## src/rtl/seg7_pkg.sv

```systemverilog
// rtl/seg7_pkg.sv - shared hex font table and nibble-to-segment lookup
package seg7_pkg;

    // Active-high segment patterns, bit order {g,f,e,d,c,b,a}
    localparam logic [6:0] HEX_FONT [16] = '{
        7'h3F, 7'h06, 7'h5B, 7'h4F, 7'h66, 7'h6D, 7'h7D, 7'h07,
        7'h7F, 7'h6F, 7'h77, 7'h7C, 7'h39, 7'h5E, 7'h79, 7'h71
    };

    function automatic logic [6:0] hex2seg(input logic [3:0] nibble);
        return HEX_FONT[nibble];
    endfunction

endpackage

```

## src/rtl/seg7_hexdec.sv

```systemverilog
// rtl/seg7_hexdec.sv - combinational nibble to active-high 7-segment decoder
module seg7_hexdec
    import seg7_pkg::*;
(
    input  logic [3:0] nibble,
    output logic [6:0] seg
);

    assign seg = hex2seg(nibble);

endmodule

```

## src/rtl/seg7_scanner.sv

```systemverilog
// rtl/seg7_scanner.sv - multiplexed hex display driver with per-frame input snapshot
module seg7_scanner
    import seg7_pkg::*;
#(
    parameter int unsigned WIDTH          = 32,
    parameter int unsigned PRESCALE       = 1000,
    parameter bit          AN_ACTIVE_LOW  = 1'b1,
    parameter bit          SEG_ACTIVE_LOW = 1'b1
) (
    input  logic                 clk,
    input  logic                 reset,
    input  logic [WIDTH-1:0]     data,
    input  logic [WIDTH/4-1:0]   dp_mask,
    input  logic                 blank_zeros,
    output logic [WIDTH/4-1:0]   an,
    output logic [6:0]           seg,
    output logic                 dp
);

    localparam int unsigned DIGITS = WIDTH / 4;
    localparam int unsigned CNT_W  = (PRESCALE > 1) ? $clog2(PRESCALE) : 1;
    localparam int unsigned IDX_W  = (DIGITS > 1) ? $clog2(DIGITS) : 1;

    logic [CNT_W-1:0]  cnt;
    logic [IDX_W-1:0]  idx;
    logic [WIDTH-1:0]  snap_data;
    logic [DIGITS-1:0] snap_dp;
    logic              snap_bz;

    logic [WIDTH-1:0]  shifted;
    logic [6:0]        font_seg;
    logic [DIGITS-1:0] an_d;
    logic [6:0]        seg_d;
    logic              dp_d;

    // Shifting the current digit down to bit 0 gives both its nibble and the
    // "everything above is zero" test used for leading-zero blanking.
    assign shifted = snap_data >> {idx, 2'b00};

    seg7_hexdec u_hexdec (
        .nibble (shifted[3:0]),
        .seg    (font_seg)
    );

    always_comb begin
        an_d  = '0;
        seg_d = '0;
        dp_d  = 1'b0;
        if (cnt != '0) begin
            an_d[idx] = 1'b1;
            dp_d      = snap_dp[idx];
            if (!(snap_bz && idx != '0 && shifted == '0)) begin
                seg_d = font_seg;
            end
        end
    end

    always_ff @(posedge clk) begin
        if (reset) begin
            cnt       <= '0;
            idx       <= '0;
            snap_data <= '0;
            snap_dp   <= '0;
            snap_bz   <= 1'b0;
            an        <= {DIGITS{AN_ACTIVE_LOW}};
            seg       <= {7{SEG_ACTIVE_LOW}};
            dp        <= SEG_ACTIVE_LOW;
        end else begin
            if (cnt == CNT_W'(PRESCALE - 1)) begin
                cnt <= '0;
                idx <= (idx == IDX_W'(DIGITS - 1)) ? '0 : idx + 1'b1;
            end else begin
                cnt <= cnt + 1'b1;
            end
            // Frame start: freeze the inputs so a changing test_out cannot tear
            if (cnt == '0 && idx == '0) begin
                snap_data <= data;
                snap_dp   <= dp_mask;
                snap_bz   <= blank_zeros;
            end
            an  <= an_d ^ {DIGITS{AN_ACTIVE_LOW}};
            seg <= seg_d ^ {7{SEG_ACTIVE_LOW}};
            dp  <= dp_d ^ SEG_ACTIVE_LOW;
        end
    end

endmodule
```

## config.mk

```make
export PLATFORM = ihp-sg13g2
export DESIGN_NAME = seg7_scanner
export DESIGN_NICKNAME = d
export VERILOG_FILES = /design/src/rtl/seg7_pkg.sv /design/src/rtl/seg7_hexdec.sv /design/src/rtl/seg7_scanner.sv
export SDC_FILE = /design/constraint.sdc
export NUM_CORES = 1
export LEC_CHECK = 0
export BUFFER_PORTS_ARGS = -buffer_cell sg13g2_buf_2
export CORE_AREA = 24 24 134 159
export DETAILED_ROUTE_END_ITERATION = 6
export DIE_AREA = 0 0 158 183
export GPL_TIMING_DRIVEN = 0
export HOLD_SLACK_MARGIN = 0.05
export PLACE_DENSITY = 0.83
export SLEW_MARGIN = 30
export SYNTH_ARGS = -nofsm -noshare
export SYNTH_HDL_FRONTEND = slang
export SYNTH_SLANG_ARGS = --single-unit
```

## constraint.sdc

```tcl
create_clock -name clk -period 1.5 [get_ports clk]
set_clock_uncertainty 0.1 [all_clocks]
set_input_delay 0.3 -clock clk [delete_from_list [all_inputs] [get_ports clk]]
set_output_delay 0.3 -clock clk [all_outputs]
set_load 0.05 [all_outputs]
```

Word level (Yosys, flattened, before mapping):

Memories as Yosys holds them, arrays and structs flattened.
Cells that the tools add are included.

* bits in registers: 70
* memories kept: 1
* logic and storage cells: 42
* bits in latches: 0
* memory bits (writable): 0
* output and inout port bits: 16
* memory bits (read-only): 112

Memory list
* (name not given): words 16, bits a word 7, read ports 1, clocked after Yosys merged registers in 0, wr ports 0, RTL line seg7_pkg.sv:11 `return HEX_FONT[nibble];`

* $add $sub $neg: 2
* multipliers: 0
* mux-type cells: 11
* shift-type cells: 1
* reductions and logical operators: 10
* divide/modulo/power cells: 0
* magnitude comparators: 3
* eq/ne operators: 2
* bitwise gates (word level): 4

Operators with widths (count)
* zero test 32 bit: 1
* >> shifter 32 x 5 -> 32 bit: 1
* 2-to-1 mux 7 bit: 4
* adder 10 x 1 -> 10 bit (second input constant): 1
* equality test 10 bit (second input constant): 1
* zero test 10 bit: 1
* nonzero test 10 bit: 1
* 2-to-1 mux 8 bit: 1
* NOT 8 bit: 1
* NOT 7 bit: 1
* >= comparator 5 bit (second input constant): 1
* NOT 4 -> 5 bit: 1
* logical AND 1 bit: 4
* less-than comparator 3 x 4 -> 1 bit (second input constant): 1
* adder 3 x 1 -> 3 bit (second input constant): 1
* binary-select mux 1 bit (select 3 bit): 1
* demux 1 bit (select 3 bit): 1
* equality test 3 bit (second input constant): 1
* >= comparator 3 x 1 -> 1 bit (second input constant): 1
* zero test 3 bit: 1
* 2-to-1 mux 1 bit: 3
* 2-to-1 mux 3 bit: 1
* nonzero test 3 bit: 1
* OR reduction 2 bit: 1
* NOT 1 bit: 1

Depth between registers and ports, before layout:

Gate-level depths: netlist of run 1.

* word-level depth: 8
* depth in mapped cells: 9

By module:

A second synthesis of run 1 with hierarchy kept.

* cells, all modules: 376
* area, all modules: 6807.5 um^2

By module, submodules not included
* seg7_scanner: area an instance 6459.2 um^2, instances 1, seq. area each 3429.2 um^2, cells each 344
* seg7_hexdec: area an instance 348.3 um^2, instances 1, seq. area each 0.0 um^2, cells each 32

Worst setup path before layout of run 1:

Ideal clock, no wire load.

* kind: register -> register
* start: reg cnt[0]
* end: reg snap_data[13]
* setup slack: 198 ps
* path buffers: 1
* data arrival time: 1074 ps
* cell stages (with the launch flop): 7
* path through: dfrbpq_1 > nor4_2 > nand3_1 > nor4_2 > buf_8 > nand2_2 > a21oi_2

* cells in the longest elaborated chain, start to end: 2

RTL lines
* start, declared: RTL line seg7_scanner.sv:24 `logic [CNT_W-1:0] cnt;`
* start signal, assigned: RTL line seg7_scanner.sv:73 `cnt <= cnt + 1'b1;`
* zero test 10 bit: RTL line seg7_scanner.sv:76 `if (cnt == '0 && idx == '0) begin`
* logical AND 1 bit: RTL line seg7_scanner.sv:76
* end signal, assigned: RTL line seg7_scanner.sv:77 `snap_data <= data;`
* end, declared: RTL line seg7_scanner.sv:26 `logic [WIDTH-1:0] snap_data;`

Every way passes these cells.
A chain may end at the register's enable or synchronous reset.

Worst setup path in the final report of run 1:

* start: reg idx[0]
* end: reg seg[1]

* cells in the longest elaborated chain, start to end: 8
* elaborated cells on any way between the ends: 12
* those cells by class: 1 x shift; 4 x mux; 2 x bitwise; 4 x reduce/logical; 1 x memory

RTL lines
* start, declared: RTL line seg7_scanner.sv:25 `logic [IDX_W-1:0] idx;`
* start signal, assigned: RTL line seg7_scanner.sv:71 `idx <= (idx == IDX_W'(DIGITS - 1)) ? '0 : idx + 1'b1;`
* >> shifter 32 x 5 -> 32 bit: RTL line seg7_scanner.sv:38 `assign shifted = snap_data >> {idx, 2'b00};`
* NOT 4 -> 5 bit (not written as such): RTL line seg7_pkg.sv:11
* memory read (16 x 7 bit)
* 2-to-1 mux 7 bit (not written as such) (2 in a row): RTL line seg7_pkg.sv:11
* 2-to-1 mux 7 bit *: RTL line seg7_scanner.sv:52 `if (!(snap_bz && idx != '0 && shifted == '0)) begin`
* 2-to-1 mux 7 bit *: RTL line seg7_scanner.sv:49 `if (cnt != '0) begin`
* NOT 7 bit (no line) *
* end signal, assigned: RTL line seg7_scanner.sv:66 `seg <= {7{SEG_ACTIVE_LOW}};`
* end signal, assigned: RTL line seg7_scanner.sv:82 `seg <= seg_d ^ {7{SEG_ACTIVE_LOW}};`
* end, declared: RTL line seg7_scanner.sv:16 `output logic [6:0] seg,`

Every way passes the cells marked *; elsewhere a longest branch is shown, timed or not. The select of a mux whose other input is x is not followed.

==> reports/qor.json, run 1 <==
{
  "fin_util_pct": 71.74,
  "layout_min_cycle_time_ps": 1530,
  "drt_first_iter_violations": 329,
  "drcViolationCount": 0,
  "arrival_time_reported_for_the_critical_path_endpoint_ps": 1640,
  "criticalPathCategory": "register to register",
  "dr.pass1.iters": 4,
  "fin_nets": 667,
  "first_global_vias": 3619,
  "drt-vias-per-instance": 5.854,
  "cell_area_after_placement_um2": 8310,
  "whs_endpoint": "cnt[0]",
  "clock_tree.root_cell": "sg13g2_buf_4",
  "dieArea_um2": 28910,
  "max-cap-violations": 0,
  "unrepaired_setup_endpoints_after_global_routing": "true",
  "grt_overflow_total": 0,
  "ys_ff_latch": 70,
  "setup.reg_to_reg.worst_slack_ps": -30,
  "maxSlewHeadroom_pct": 87.72,
  "yosys-top-cells-area": "sg13g2_dfrbpq_1 48%, sg13g2_a21oi_2 8.4%, sg13g2_nand2_1 6.4%",
  "layout_setup_ws_ps": -29.85,
  "final_min_period_over_clock_period_pct": 102.0,
  "critPathMaxFanout": 7,
  "failed_checks": "fanout limit, setup timing",
  "min_path_type": "register to register",
  "io_buffer_count": 57,
  "synth.lib_cells_used.distinct": 35,
  "io_pins": 59,
  "critPathRequiredTime_ps": 1610,
  "power.density_cell_area_nw_per_um2": 483.7,
  "final_routed_wire_length_divided_by_cell_count_um": 28.95,
  "hp-start": "cnt[0]",
  "final_cell_area_um2": 10430,
  "worstReg2RegStart": "idx[0]",
  "synthesis.area_per_instance_um2": 17.81,
  "cts_tree": "built",
  "clkTransAtPathRegs_ps": 40,
  "synthesis.area_um2": 7125,
  "row_count": 35,
  "worstSkewPairLatency_ps": 340,
  "maximum_number_of_pins_on_one_net_before_global_route_repair": 17,
  "instance_count_of_the_mapped_netlist": 400,
  "filler_cell_count": 587,
  "synth.yosys.seq_area_share_pct": 48.13,
  "vias": 3700,
  "total_routed_length_um": 18300,
  "layout.cells.most_common_list": "70 x sg13g2_nand2_2, 70 x sg13g2_tiehi, 66 x sg13g2_dfrbpq_1",
  "cts_made_buffers": 17,
  "hold-worst-slack_ps": 205.8,
  "share_of_final_layout_standard_cells_stronger_than_drive_strength_1_pct": 39.24,
  "core-area_um2": 14540,
  "detailedPlacementHpwl_um": 11190,
  "initial_utilization_pct": 49.00,
  "antenna_cells": 0,
  "seq_area_um2": 3436,
  "most_used_flip_flop_cell_after_synthesis": "sg13g2_dfrbpq_1",
  "syn2layout_area_growth_pct": 46.42,
  "multi_input_area_um2": 3447,
  "grt_first_pass_wirelength_um": 25330,
  "p_leak_uw": 0.3654,
  "worst_ir_drop_vdd_v": 0.005513,
  "slew_viol_final": 0,
  "dp.cells": 549,
  "reg2reg_to": "seg[1]",
  "htree_depth": 4,
  "worst_setup_path_end_kind": "register",
  "worst_slew_pin_slew_ps": 307.9,
  "die-height_um": 183,
  "achievable-frequency_ghz": 0.6537,
  "grt_util_all_layers_pct": 7.898,
  "chipWidth_um": 158,
  "setup_violations": 5,
  "ys_warn_count": 1,
  "report.final.hold_viol_count": 0,
  "tap_cells": 0,
  "instances_no_fill": 632,
  "reg2reg_depth": 11,
  "clock_path_buffers": 2,
  "fanout_violations": 1,
  "synth_top_cell_by_area": "sg13g2_dfrbpq_1",
  "number_of_antenna_violations_at_the_first_check_in_global_routing": 0,
  "ant_nets": 0,
  "start_kind": "register",
  "cts_num_sinks": 70,
  "design_power_total_uw": 5047,
  "final_gp_congestion": 0.5290,
  "worst_hold_path.num_cells": 1,
  "yosysTopAreaCellShare_pct": 48.13,
  "status": "complete, but fails checks"
}
-- synthesized netlist by cell type (6+ instances only) --
library cell / instances
sg13g2_a21oi_1: 11
sg13g2_a21oi_2: 41
sg13g2_a22oi_1: 6
sg13g2_buf_1: 8
sg13g2_buf_2: 10
sg13g2_buf_8: 7
sg13g2_dfrbpq_1: 70
sg13g2_inv_1: 7
sg13g2_mux2_1: 6
sg13g2_mux4_1: 8
sg13g2_nand2_1: 63
sg13g2_nand2_2: 40
sg13g2_nand3_1: 20
sg13g2_nor2_1: 26
sg13g2_nor2b_1: 11
sg13g2_nor4_1: 8
sg13g2_o21ai_1: 7
sg13g2_xnor2_1: 8
sg13g2_xor2_1: 6
-- state kept, by name, indices dropped and copies added, names as in the netlist --
name	cells
snap_dp	8
an	8
dp	1
idx	3
snap_data	32
seg	7
snap_bz	1
cnt	10
-- metal layers --
metal	global-route usage, %	up-vias	part of all wire (%)	routed length (µm)
Metal5	0	-	0.087	16
Metal3	10.41	198	36	6675
Metal1	-	1819	-	-
Metal2	21.86	1679	54	9905
Metal4	0.5602	4	9.3	1700
-- repair_timing --
action	4_1_cts	5_1_grt
setup endpoints to repair	60	48
pin swaps	7	19
hold buffers	41	0
resized for setup	82	43
setup buffers	10	12
endpoints found under the hold margin	41	0
-- where the power goes --
| group | internal, µW | switching (µW) |
|---|---|---|
| Sequential | 2640 | 90.2 |
| Combinational | 493 | 454 |
| Clock | 824 | 540 |
-- worst max-delay path, cell delays in order (launching register included) --
cell             delay [ps]
sg13g2_dfrbpq_2         220
sg13g2_buf_16           100
sg13g2_buf_16            70
sg13g2_buf_16            70
sg13g2_buf_16            70
sg13g2_buf_16            70
sg13g2_buf_1             80
sg13g2_o21ai_1          140
sg13g2_and2_1           120
sg13g2_a221oi_1          90
sg13g2_a21oi_2          150
sg13g2_nand3_1          110
-- layout make-up --
cell class              instances  share of cell area (%)
inverters                       7                  0.3652
tie cells                      70                   4.870
flip-flops and latches         70                   32.94
multi-input cells             293                   33.04
clock buffers                  17                   3.757
clock inverters                10                  0.5217
repair buffers                142                   20.21
plain buffers                  23                   4.296
-- worst max path at each step --
| stage | startpoint | to | slack, ps |
|---|---|---|---|
| final | idx[0] | seg[1] | -30 |
| after global routing | idx[0] | seg[3] | -100 |
| after CTS | idx[0] | snap_dp[4] | 4 |
| after detailed placement | idx[1] | snap_data[12] | -840 |
| after global placement | cnt[0] | snap_data[23] | -140 |
| after floorplan | cnt[0] | snap_data[13] | 200 |
-- metrics by stage --
| stage | worst slack (ps) | setup TNS, ps |
|---|---|---|
| 5_1_grt | -97.51 | -1083 |
| 6_report | -29.85 | -95.52 |
| 3_5_place_dp | -843.4 | -39100 |
| 2_1_floorplan | 198.0 | 0 |
| 4_1_cts | 4.428 | 0 |
| 3_3_place_gp | -138.6 | -5178 |
-- kinds of logic after synthesis --
kind of cell / Yosys count / synth area share, %
AOI/OAI and AO/OA: 69 / 12.32
and+or+nand+nor: 196 / 25.03
DFF: 70 / 48.13
xor gates and xnor gates: 14 / 2.852
other: 1 / 0.1019
muxes: 14 / 5.806
buffers and inverters: 36 / 5.755
No activity file was read; power rests on OpenSTA's default activity.
==> run 2: changes to the inputs <==
--- a/config.mk
+++ b/config.mk
@@ -12,6 +12,7 @@
 export GPL_TIMING_DRIVEN = 0
 export HOLD_SLACK_MARGIN = 0.05
 export PLACE_DENSITY = 0.83
+export REMOVE_ABC_BUFFERS = 1
 export SLEW_MARGIN = 30
 export SYNTH_ARGS = -nofsm -noshare
 export SYNTH_HDL_FRONTEND = slang
==> run 2 against run 1 <==
Effect of this change: design area fell by 8.3%; wire length shrank 23%; largest power group unchanged; maximum frequency increased by 2.5%; critical path type unchanged; setup slack better by 37 ps; largest cell class is now flip-flops and latches; register-to-register slack better by 40 ps; the flow finishes with violations (fanout limit); worst hold slack got worse by 43 ps; global-route usage fell by 1.1 points; first-iteration DRC count fell by 27%; clock-buffer cell count stayed put.
==> reports/qor.json, run 2 (synthesis results as in run 1) <==
{
  "status": "complete, but fails checks",
  "failed_checks": "fanout limit",
  "dieArea": {"value": 28910, "unit": "µm²", "change": "unchanged"},
  "most_common_cell_on_crit_path": "sg13g2_buf_8",
  "maximum_number_of_pins_on_one_net_before_global_route_repair": {"value": 17, "change": "unchanged"},
  "min_path_type": "primary input to register",
  "cell_area_after_placement": {"value": 8056, "unit": "µm²", "change": "-3.1%"},
  "critPathMaxFanout": {"value": 8, "change": "+1"},
  "setup.reg_to_reg.worst_slack": {"value": 7, "unit": "ps", "change": "+40 ps"},
  "cts_num_sinks": {"value": 70, "change": "unchanged"},
  "htree_depth": {"value": 4, "change": "unchanged"},
  "vias": {"value": 3414, "change": "-7.7%"},
  "clock_tree.root_cell": "sg13g2_buf_4",
  "die-height": {"value": 183, "unit": "µm", "change": "unchanged"},
  "whs_endpoint": "snap_data[11]",
  "chipWidth": {"value": 158, "unit": "µm", "change": "unchanged"},
  "total_routed_length": {"value": 14170, "unit": "µm", "change": "-23%"},
  "layout.cells.most_common_list": "70 x sg13g2_tiehi, 69 x sg13g2_buf_2, 63 x sg13g2_dfrbpq_1",
  "clock_path_buffers": {"value": 2, "change": "unchanged"},
  "largest_register_ff_count": {"value": 32, "change": "unchanged"},
  "reg2reg_to": "seg[2]",
  "grt_overflow_total": {"value": 0, "change": "unchanged"},
  "drt-vias-per-instance": {"value": 5.524, "change": "-5.6%"},
  "worst_setup_path_end_kind": "register",
  "cts_made_buffers": {"value": 17, "change": "unchanged"},
  "drcViolationCount": {"value": 0, "change": "unchanged"},
  "fanout_violations": {"value": 1, "change": "unchanged"},
  "cts_tree": "built",
  "critPathRequiredTime": {"value": 1610, "unit": "ps", "change": "about the same"},
  "arrival_time_reported_for_the_critical_path_endpoint": {"value": 1610, "unit": "ps", "change": "-30 ps"},
  "achievable-frequency": {"value": 0.6699, "unit": "GHz", "change": "+2.5%"},
  "io_pins": {"value": 59, "change": "unchanged"},
  "final_routed_wire_length_divided_by_cell_count": {"value": 22.92, "unit": "µm", "change": "-21%"},
  "power.density_cell_area": {"value": 500.7, "unit": "nW/µm²", "change": "+3.5%"},
  "largest-register": "snap_data",
  "cpPeakStageDelay": {"value": 230, "unit": "ps", "change": "about the same"},
  "worst_ir_drop_vdd": {"value": 0.01005, "unit": "V", "change": "+82%"},
  "filler_cell_count": {"value": 701, "change": "+19%"},
  "groute.layer.metal4.usage": {"value": 0.06225, "unit": "%", "change": "-0.50 points"},
  "crit_path_cell_trace": "buf_8 > buf_8 > mux4_1 > mux2_1 > buf_4 > a21oi_1 > and4_1 > a21oi_2 > nand3_1",
  "reg2reg_depth": {"value": 9, "change": "-2"},
  "maxSlewHeadroom": {"value": 83.72, "unit": "%", "change": "-4.0 points"},
  "max-cap-violations": {"value": 0, "change": "unchanged"},
  "dr.pass1.iters": {"value": 4, "change": "unchanged"},
  "timing.critical_path.buf_inv": {"value": 3, "change": "-3"},
  "first_global_vias": {"value": 3472, "change": "-4.1%"},
  "antenna_cells": {"value": 0, "change": "unchanged"},
  "start_kind": "register",
  "critical_path.slowest_cell": "sg13g2_mux4_1",
  "grt_util_all_layers": {"value": 6.835, "unit": "%", "change": "-1.1 points"},
  "fin_nets": {"value": 653, "change": "-2.1%"},
  "hp-start": "reset",
  "worstSkewPairLatency": {"value": 340, "unit": "ps", "change": "about the same"},
  "finalSetupTns": {"value": 0, "unit": "ps", "change": "+95.52 ps"},
  "grt_busiest_layer": "Metal2",
  "use_metal2": {"value": 18.88, "unit": "%", "change": "-3.0 points"},
  "final_cell_area": {"value": 9566, "unit": "µm²", "change": "-8.3%"},
  "report.final.hold_viol_count": {"value": 0, "change": "unchanged"},
  "row_count": {"value": 35, "change": "unchanged"},
  "criticalPathCategory": "register to register",
  "setup_violations": {"value": 0, "change": "-5"},
  "grt_first_pass_wirelength": {"value": 22260, "unit": "µm", "change": "-12%"},
  "layout.cells.most_common": "sg13g2_tiehi",
  "io_buffer_count": {"value": 58, "change": "+1.8%"},
  "syn2layout_area_growth_pct": 34.25,
  "number_of_antenna_violations_at_the_first_check_in_global_routing": {"value": 0, "change": "unchanged"},
  "largest_registers": "snap_data: 32 flops, cnt: 10 flops",
  "ant_nets": {"value": 0, "change": "unchanged"},
  "drt_first_iter_violations": {"value": 241, "change": "-27%"},
  "worst_slew_pin_slew": {"value": 408.1, "unit": "ps", "change": "+100.2 ps"},
  "p_leak": {"value": 0.3826, "unit": "µW", "change": "+4.7%"},
  "unrepaired_setup_endpoints_after_global_routing": "true",
  "initial_utilization": {"value": 49.00, "unit": "%", "change": "unchanged"},
  "detailedPlacementHpwl": {"value": 10520, "unit": "µm", "change": "-6.1%"},
  "slew_viol_final": {"value": 0, "change": "unchanged"},
  "tap_cells": {"value": 0, "change": "unchanged"},
  "core-area": {"value": 14540, "unit": "µm²", "change": "unchanged"},
  "final_min_period_over_clock_period": {"value": 99.52, "unit": "%", "change": "-2.5 points"},
  "layout_min_cycle_time": {"value": 1493, "unit": "ps", "change": "-37.04 ps"},
  "worstReg2RegStart": "idx[0]",
  "clkTransAtPathRegs": {"value": 40, "unit": "ps", "change": "about the same"},
  "grt_util_metal3": {"value": 9.380, "unit": "%", "change": "-1.0 points"},
  "critical_path.top_delay_family": "multiplexers",
  "worst_hold_path.num_cells": {"value": 3, "change": "+2"},
  "final_gp_congestion": {"value": 0.4776, "change": "-9.7%"},
  "share_of_final_layout_standard_cells_stronger_than_drive_strength_1": {"value": 33.17, "unit": "%", "change": "-6.1 points"}
}
==> run 2: changes by cell type in the layout (fill, tap and decap cells not counted), sizes merged <==
cell  delta
buf     -14
==> run 2: area by class of cell <==
cell class                      instances  area (µm²)  area share (%)
Clock buffer                           17       391.9           4.097
Clock inverter                         10       54.43          0.5690
Inverter                                7       38.10          0.3983
Multi-Input combinational cell        293        3302           34.52
Sequential cell                        70        3442           35.98
Tie cell                               70       508.0           5.311
Timing Repair Buffer                  151        1829           19.12
==> run 2: per-stage QoR <==
stage	instances	utilization [%]	total power [µW]	hold WS, ps	worst slack [ps]
after floorplan	440	-	3115	170.8	-1141
after global routing	618	65.78	4970	147.5	-50.25
after CTS	612	64.29	4756	149.3	0.7427
after detailed placement	536	55.40	3309	198.8	-401.4
after global placement	498	53.50	3284	191.1	-1744
final	618	65.78	4790	162.4	7.190
==> run 2: how the worst max path moves through the flow <==
stage / start / to / slack (ps) / depth (start not counted)
floorplan: idx[1] / snap_dp[5] / -1140 / 3
global placement: idx[1] / snap_data[27] / -1740 / 3
detailed placement: idx[1] / seg[4] / -400 / 8
CTS: idx[2] / seg[0] / 0.7 / 9
global route: idx[1] / seg[4] / -50 / 9
finish: idx[0] / seg[2] / 7 / 9
==> run 2: where the power goes <==
group	internal [µW]	switching, µW
clock	824	524
combinational	346	382
sequential	2650	67.9
==> run 2: tightest hold or removal path: stages <==
cell and delay [ps]:
sg13g2_buf_2 70, sg13g2_buf_1 150, sg13g2_a21oi_2 50
==> run 2: routing by layer <==
layer   vias up  wire length, µm
Metal5        -               27
Metal4        6              826
Metal3      136             5446
Metal2     1494             7866
Metal1     1778                -
==> run 2: repair_timing <==
item / 4_1_cts / 5_1_grt
endpoints found under the hold margin: 41 / 0
setup buffers: 8 / 7
hold buffers: 41 / 0
setup endpoints to repair: 42 / 52
pin swaps: 5 / 10
resized for setup: 35 / 32
